File: config.mk
export PLATFORM = ihp-sg13g2
export DESIGN_NAME = batch_scheduler
export DESIGN_NICKNAME = d
export VERILOG_FILES = /design/src/rtl/batch_scheduler.sv
export SDC_FILE = /design/constraint.sdc
export NUM_CORES = 1
export LEC_CHECK = 0
export BUFFER_PORTS_ARGS = -buffer_cell sg13g2_buf_1
export CAP_MARGIN = 10
export CELL_PAD_IN_SITES_DETAIL_PLACEMENT = 0
export CELL_PAD_IN_SITES_GLOBAL_PLACEMENT = 2
export CORE_UTILIZATION = 35
export DETAILED_ROUTE_END_ITERATION = 10
export PLACE_DENSITY = 0.82
export SYNTH_ARGS = -nofsm -noshare
export SYNTH_HDL_FRONTEND = slang
export SYNTH_SLANG_ARGS = --single-unit
File: constraint.sdc
create_clock -name clk -period 1.16 [get_ports clk]
set_clock_uncertainty 0.05 [all_clocks]
set_input_delay 0.174 -clock clk [delete_from_list [all_inputs] [get_ports clk]]
set_output_delay 0.174 -clock clk [all_outputs]
set_load 0.02 [all_outputs]
File: src/rtl/batch_scheduler.sv
// batch_scheduler: I/Q lane packer feeding the TWN core, plus a prediction FIFO
// that packetises BATCH predictions per TLAST frame with drop/mismatch counters.
module batch_scheduler #(
  parameter int CLASSES    = 4,
  parameter int SPB        = 2,
  parameter int OUT_W      = 512,
  parameter int FIFO_DEPTH = 8,
  parameter int BATCH      = 4
) (
  input  logic                          clk,
  input  logic                          rstn,
  input  logic [16*SPB-1:0]             i_in_TDATA,
  input  logic                          i_in_TVALID,
  output logic                          i_in_TREADY,
  input  logic [16*SPB-1:0]             q_in_TDATA,
  input  logic                          q_in_TVALID,
  output logic                          q_in_TREADY,
  output logic                          twn_vld_in,
  output logic [2*SPB-1:0][15:0]        twn_data_in,
  input  logic                          twn_vld_out,
  input  logic [CLASSES-1:0][15:0]      twn_data_out,
  output logic [OUT_W-1:0]              predictions_TDATA,
  output logic                          predictions_TVALID,
  output logic                          predictions_TLAST,
  input  logic                          predictions_TREADY,
  output logic [15:0]                   drop_count,
  output logic [15:0]                   mismatch_count
);
  localparam int AW = $clog2(FIFO_DEPTH);
  localparam int BW = BATCH > 1 ? $clog2(BATCH) : 1;
  localparam int DW = 16 * CLASSES;

  logic [2*SPB-1:0][15:0] lanes;
  logic                   both, mism;
  logic [DW-1:0]          mem [FIFO_DEPTH];
  logic [AW-1:0]          wr_ptr, rd_ptr;
  logic [AW:0]            count;
  logic [BW-1:0]          bcnt;
  logic                   full, pop, push, drop;

  // The ADC stream is never stalled, so ready simply follows reset.
  assign i_in_TREADY = rstn;
  assign q_in_TREADY = rstn;
  assign both = i_in_TVALID & q_in_TVALID;
  assign mism = i_in_TVALID ^ q_in_TVALID;

  // Highest-index sample goes first, Q before I in each pair.
  always_comb begin
    lanes = '0;
    for (int s = 0; s < SPB; s++) begin
      lanes[2*s]   = q_in_TDATA[16*(SPB-1-s) +: 16];
      lanes[2*s+1] = i_in_TDATA[16*(SPB-1-s) +: 16];
    end
  end

  always_ff @(posedge clk or negedge rstn) begin
    if (!rstn) begin
      twn_vld_in     <= 1'b0;
      twn_data_in    <= '0;
      mismatch_count <= '0;
    end else begin
      twn_vld_in  <= both;
      twn_data_in <= both ? lanes : '0;
      if (mism && mismatch_count != 16'hFFFF) mismatch_count <= mismatch_count + 16'd1;
    end
  end

  assign full               = count == (AW+1)'(FIFO_DEPTH);
  assign predictions_TVALID = count != '0;
  assign pop                = predictions_TVALID & predictions_TREADY;
  // A pop in the same cycle frees the slot the incoming push will occupy.
  assign push               = twn_vld_out & (~full | pop);
  assign drop               = twn_vld_out & full & ~pop;
  assign predictions_TDATA  = predictions_TVALID ? OUT_W'(mem[rd_ptr]) : '0;
  assign predictions_TLAST  = predictions_TVALID && bcnt == BW'(BATCH - 1);

  always_ff @(posedge clk or negedge rstn) begin
    if (!rstn) begin
      for (int k = 0; k < FIFO_DEPTH; k++) mem[k] <= '0;
      wr_ptr     <= '0;
      rd_ptr     <= '0;
      count      <= '0;
      bcnt       <= '0;
      drop_count <= '0;
    end else begin
      if (push) begin
        mem[wr_ptr] <= twn_data_out;
        wr_ptr      <= wr_ptr + AW'(1);
      end
      if (pop) begin
        rd_ptr <= rd_ptr + AW'(1);
        bcnt   <= bcnt == BW'(BATCH - 1) ? '0 : bcnt + BW'(1);
      end
      count <= count + (AW+1)'(push) - (AW+1)'(pop);
      if (drop && drop_count != 16'hFFFF) drop_count <= drop_count + 16'd1;
    end
  end
endmodule

Yosys cells after proc, flatten, opt, wreduce, memory -nomap -nowiden
Cells that the tools add are included.
W data, S select, Z words.
{"block": "classes", "eq_ne": 4, "mul": 0, "addsub": 7, "magnitude_cmp": 3, "n_reduce_logical": 5, "shifts": 0, "n_div": 0, "n_bitwise": 11, "n_mux": 9}
{"cell": "$bwmux W512", "count": 1}
{"cell": "$mux W64", "count": 5}
{"cell": "$bmux W64 S3", "count": 1}
{"cell": "$demux W64 S3", "count": 1}
{"cell": "$add A16 B1 Y16 const B", "count": 2}
{"cell": "$ne A16 B16 Y1 const B", "count": 2}
{"cell": "$ge A4 B4 Y1 const B", "count": 2}
{"cell": "$not A3 Y4", "count": 2}
{"cell": "$add A3 B1 Y3 const B", "count": 2}
{"cell": "$and A1 B1 Y1", "count": 5}
{"cell": "$add A4 B1 Y4", "count": 1}
{"cell": "$eq A4 B4 Y1 const B", "count": 1}
{"cell": "$logic_and A1 B1 Y1", "count": 4}
{"cell": "$lt A4 B1 Y1 const B", "count": 1}
{"cell": "$reduce_bool A4 Y1", "count": 1}
{"cell": "$sub A4 B1 Y4", "count": 1}
{"cell": "$add A2 B1 Y2 const B", "count": 1}
{"cell": "$eq A2 B2 Y1 const B", "count": 1}
{"cell": "$mux W2", "count": 1}
{"cell": "$not A1 Y1", "count": 2}
{"cell": "$or A1 B1 Y1", "count": 1}
{"cell": "$xor A1 B1 Y1", "count": 1}
{"block": "word_totals", "latchBits": 0, "out_inout_bits": 613, "n_memories": 0, "ram_bits": 0, "in_bits": 134, "elab_cells": 58, "reg_bits": 621, "romBits": 0}

Longest topological paths before layout
{"block": "depth", "depth_word": 6, "mapped_depth": 10, "mapped_depth_nobuf": 6}

Worst setup path before layout
OpenSTA, ideal clock, no wires.
{"block": "synth_timing", "path_kind": "reg-to-output", "from": "register rd_ptr[0]", "to": "output predictions_TDATA[54]", "setup_slack_ns": -0.117, "stages_incl_launch_ff": 7, "n_path_buf": 3, "arrival_ns": 1.053, "t_required_ns": 0.936, "cell_sequence": "dfrbpq_1 -> buf_1 -> buf_2 -> buf_2 -> mux4_1 -> nand2_1 -> a21oi_1"}
{"block": "synth_between", "elab_chain_len": 5}
{"element": "start, declared", "line": "36", "rtl": "logic [AW-1:0] wr_ptr, rd_ptr;"}
{"element": "start signal, assigned", "line": "91", "rtl": "rd_ptr <= rd_ptr + AW'(1);"}
{"element": "$not A3 Y4 (not written as such)", "line": "74", "rtl": "assign predictions_TDATA = predictions_TVALID ? OUT_W'(mem[rd_ptr]) : '0;"}
{"element": "$bmux W64 S3", "line": "74"}
{"element": "$mux W64 (not written as such) (2 in series)", "line": "74"}
{"element": "$mux W64", "line": "74"}
{"element": "end, declared", "line": "22", "rtl": "output logic [OUT_W-1:0] predictions_TDATA,"}
No other way between the ends. The select of a mux whose other input is x is not followed.

Final worst setup path
{"block": "layout_timing", "from": "register count[0]", "to": "register count[0]"}
{"block": "layout_between", "elab_chain_len": 6, "elab_cells_between_ends": 8, "cone_classes": "add/sub: 2; eq/ne: 1; bitwise: 4; reduce/logical: 1"}
{"element": "start, declared", "line": "37", "rtl": "logic [AW:0] count;"}
{"element": "start signal, assigned", "line": "94", "rtl": "count <= count + (AW+1)'(push) - (AW+1)'(pop);"}
{"element": "$reduce_bool A4 Y1 / $eq A4 B4 Y1 (equally long branches)", "line": "69, 68"}
{"element": "$and A1 B1 Y1 / $not A1 Y1 (equally long branches)", "line": "70, 72"}
{"element": "$or A1 B1 Y1", "line": "72", "rtl": "assign push = twn_vld_out & (~full | pop);"}
{"element": "$and A1 B1 Y1", "line": "72"}
{"element": "$add A4 B1 Y4", "line": "94"}
{"element": "$sub A4 B1 Y4 *", "line": "94"}
Mark *: on every way between the ends. The rest lies on a longest branch, timed or not.
A chain may end at the register's enable or synchronous reset.

==> flow_metrics.env <==
export IMPL_status="complete, but fails checks"
export IMPL_violations="max-fanout violations, negative setup slack"
export IMPL_maxSlewViolCount=0
export IMPL_clkSinkCount=621
export IMPL_slowest_delay_ps=190
export IMPL_place_ws_ps=-331.8
export IMPL_die_area_mm2=0.1836
export IMPL_cp_cell_sequence="nor3_2 -> buf_2 -> nor2b_2 -> buf_8 -> buf_1 -> buf_8 -> inv_2 -> buf_1 -> buf_1 -> buf_1 -> buf_2 -> nand2_2 -> mux2_1 -> xor2_1"
export IMPL_grt_use_metal4_pct=0.02043
export IMPL_synthDistinctLibCells=30
export IMPL_postSynthAreaPerCell_um2=23.23
export IMPL_nets=3210
export IMPL_vias=17720
export IMPL_stdcell_count=3078
export IMPL_cts_tree="done"
export IMPL_row_count=103
export IMPL_port_buffers=298
export IMPL_syn_area_mm2=0.05418
export IMPL_setup_tns_ps=-130540
export IMPL_cp_required_ps=1320
export IMPL_antenna_left=0
export IMPL_synth_top_cell_area_share_pct=56.15
export IMPL_wirelength_um=115100
export IMPL_rsz0062_at_grt="yes"
export IMPL_synth_area_top_cells="dfrbpq_1 56%, mux2_1 17%, mux4_1 9.0%, buf_1 7.7%, buf_8 2.4%"
export IMPL_r2r_start="count[0]"
export IMPL_cts_max_path_buffers=3
export IMPL_yosysSeqAreaShare_pct=56.15
export IMPL_fp_dieW_um=428.4
export IMPL_drv_fanout=1
export IMPL_p_total_mw=98.30
export IMPL_synth_most_common_cell="dfrbpq_1"
export IMPL_die_y_um=428.4
export IMPL_maxCapViolCount=0
export IMPL_holdWs_ps=80.79
export IMPL_htree_levels=4
export IMPL_root_buffer="buf_16"
export IMPL_dp_final_hpwl_um=86700
export IMPL_clk_latency_ps=330
export IMPL_metal2_length_um=64160
export IMPL_wire_per_inst_um=37.41
export IMPL_gr_usage_metal3_pct=12.81
export IMPL_grt_max_degree=17
export IMPL_relSlewSlack_pct=90.19
export IMPL_dp_cells=2841
export IMPL_antenna_found_initial=0
export IMPL_wl_metal3_um=50320
export IMPL_gr_max_usage_layer="Metal2"
export IMPL_worst_slack_ps=-418.6
export IMPL_dr_pass1_iters=4
export IMPL_hold_class="in2reg"
export IMPL_metal2_usage_pct=19.02
export IMPL_layout_drive_gt1_share_pct=18.03
export IMPL_synth_common_cells="621 x dfrbpq_1, 572 x buf_1, 515 x mux2_1"
export IMPL_place_gp_congestion=0.5811
export IMPL_p_leak_nw=5859
export IMPL_critPathCaptureType="register"
export IMPL_crit_type="reg2reg"
export IMPL_cp_slowest_cell="dfrbpq_2"
export IMPL_start_util_pct=35.40
export IMPL_drt_initial_drc_count=745
export IMPL_syn2layout_area_growth_pct=30.26
export IMPL_fin_crit_sh_pct=136.1
export IMPL_clkTransAtPathRegs_ps=20
export IMPL_finalHoldViolCount=0
export IMPL_grt_ovfl_total=0
export IMPL_min_delay_start="twn_data_out[34]"
export IMPL_crit_path_start_kind="register"
export IMPL_setup_viol=597
export IMPL_grt_pass1_vias=19970
export IMPL_tap_cells=0
export IMPL_yosys_area_top_type="dfrbpq_1"
export IMPL_cp_max_fo=5
export IMPL_grt_pass1_wl_um=166000
export IMPL_synthFlopType="dfrbpq_1"
export IMPL_r2r_end="count[0]"
export IMPL_cts_buffers=95
export IMPL_r2r_cells=14
export IMPL_min_to="mem[226]"
export IMPL_worst_ep_arrival_time_ps=1740
export IMPL_grtUsageTotal_pct=7.828
export IMPL_core_mm2=0.1531
export IMPL_antenna_cells=0
export IMPL_fmax_mhz=633.5
export IMPL_worstMarginPinSlew_ps=246.0
export IMPL_syn_inst=2332
export IMPL_yosysWarnings=1
export IMPL_rrSetupSlack_ps=-420
export IMPL_cpMostUsedCell="buf_1"
export IMPL_whs_path_depth=2
export IMPL_wl_metal4_um=665
export IMPL_powerDensity_mw_per_mm2=1393
export IMPL_max_vdd_ir_drop_uv=25210
export IMPL_post_route_min_period_ps=1579
export IMPL_synth_seq_cells=621
export IMPL_drcViolationCount=0
export IMPL_vias_per_cell=5.757
export IMPL_ios=747
==> report_power, final <==
| group | switching (mW) | total (mW) | internal (mW) |
|---|---|---|---|
| registers | 3.27 | 45.0 | 41.7 |
| logic | 13.0 | 34.8 | 21.8 |
| clock network | 6.33 | 18.5 | 12.1 |
==> critical path, delay by kind of cell, from the launching register on <==
kind                   cells  cell delay (ps)
XOR/XNOR                   1              100
buffers and inverters      9              670
flip-flops                 1              190
multiplexers               1              180
AND/OR/NAND/NOR            3              270
==> stage by stage <==
step,util (%),instance area (um2)
detailed placement,39.26,60090
global placement,39.25,60080
finish,46.11,70570
global route,46.11,70570
floorplan,-,57920
CTS,45.21,69200
==> per-layer routing <==
layer	vias to the layer above	share of wire, %
Metal1	9298	-
Metal4	0	0.58
Metal3	100	44
Metal5	-	0
Metal2	8322	56
==> worst max path at each step <==
stage	start	to	slack, ps	cells past startpoint
2_1_floorplan	count[1]	mem[387]	-90	10
3_3_place_gp	predictions_TREADY	mem[209]	-350	9
3_5_place_dp	predictions_TREADY	mem[108]	-330	9
4_1_cts	rd_ptr[0]	predictions_TDATA[1]	-480	7
5_1_grt	rd_ptr[0]	predictions_TDATA[63]	-540	8
6_report	count[0]	count[0]	-420	14
==> area by class of cell <==
type / instances / area, um2
Clock inverter: 2 / 12.70
Timing Repair Buffer: 854 / 14150
Inverter: 7 / 39.92
Clock buffer: 97 / 4400
Fill cell: 8232 / 82480
Sequential cell: 621 / 30440
Multi-Input combinational cell: 1049 / 18280
Tie cell: 448 / 3251
==> state kept, by name, summed over array words and instances (netlist names) <==
name,flops
rd_ptr,3
mem,512
twn_data_in,64
bcnt,2
count,4
wr_ptr,3
drop_count,16
twn_vld_in,1
mismatch_count,16
==> placed cells by master (no fill, tap or decap), types with 4 or more instances in the layout <==
| cell | count |
|---|---|
| nand4_1 | 9 |
| nand2b_1 | 67 |
| buf_1 | 398 |
| a21oi_1 | 38 |
| dfrbpq_2 | 11 |
| buf_16 | 210 |
| mux4_1 | 128 |
| and2_1 | 71 |
| nor2b_1 | 5 |
| dfrbpq_1 | 610 |
| buf_2 | 87 |
| dlygate4sd3_1 | 81 |
| tielo | 448 |
| nor3_2 | 4 |
| a21oi_2 | 40 |
| nand2_1 | 65 |
| nor2_2 | 6 |
| buf_8 | 163 |
| nand3_1 | 19 |
| nor3_1 | 4 |
| nand2_2 | 13 |
| nor2_1 | 15 |
| xor2_1 | 8 |
| buf_4 | 12 |
| xnor2_1 | 18 |
| or2_1 | 4 |
| mux2_1 | 515 |
| inv_1 | 7 |
==> logic make-up after synthesis <==
group	share of synthesized area (%)
buf+inv	10.66
mux	26.25
flops	56.15
simple gates	4.806
compound gates	1.430
xor+xnor	0.6966
other cells	0.01340
==> what timing repair did <==
action,in CTS,in global routing
cloned,0,0
hold buffers,76,5
resized for setup,312,109
endpoints found under the hold margin,133,23
setup endpoints to repair,599,613
pin swaps,14,33
setup buffers,31,35
Power figures use the tool's default switching activity.
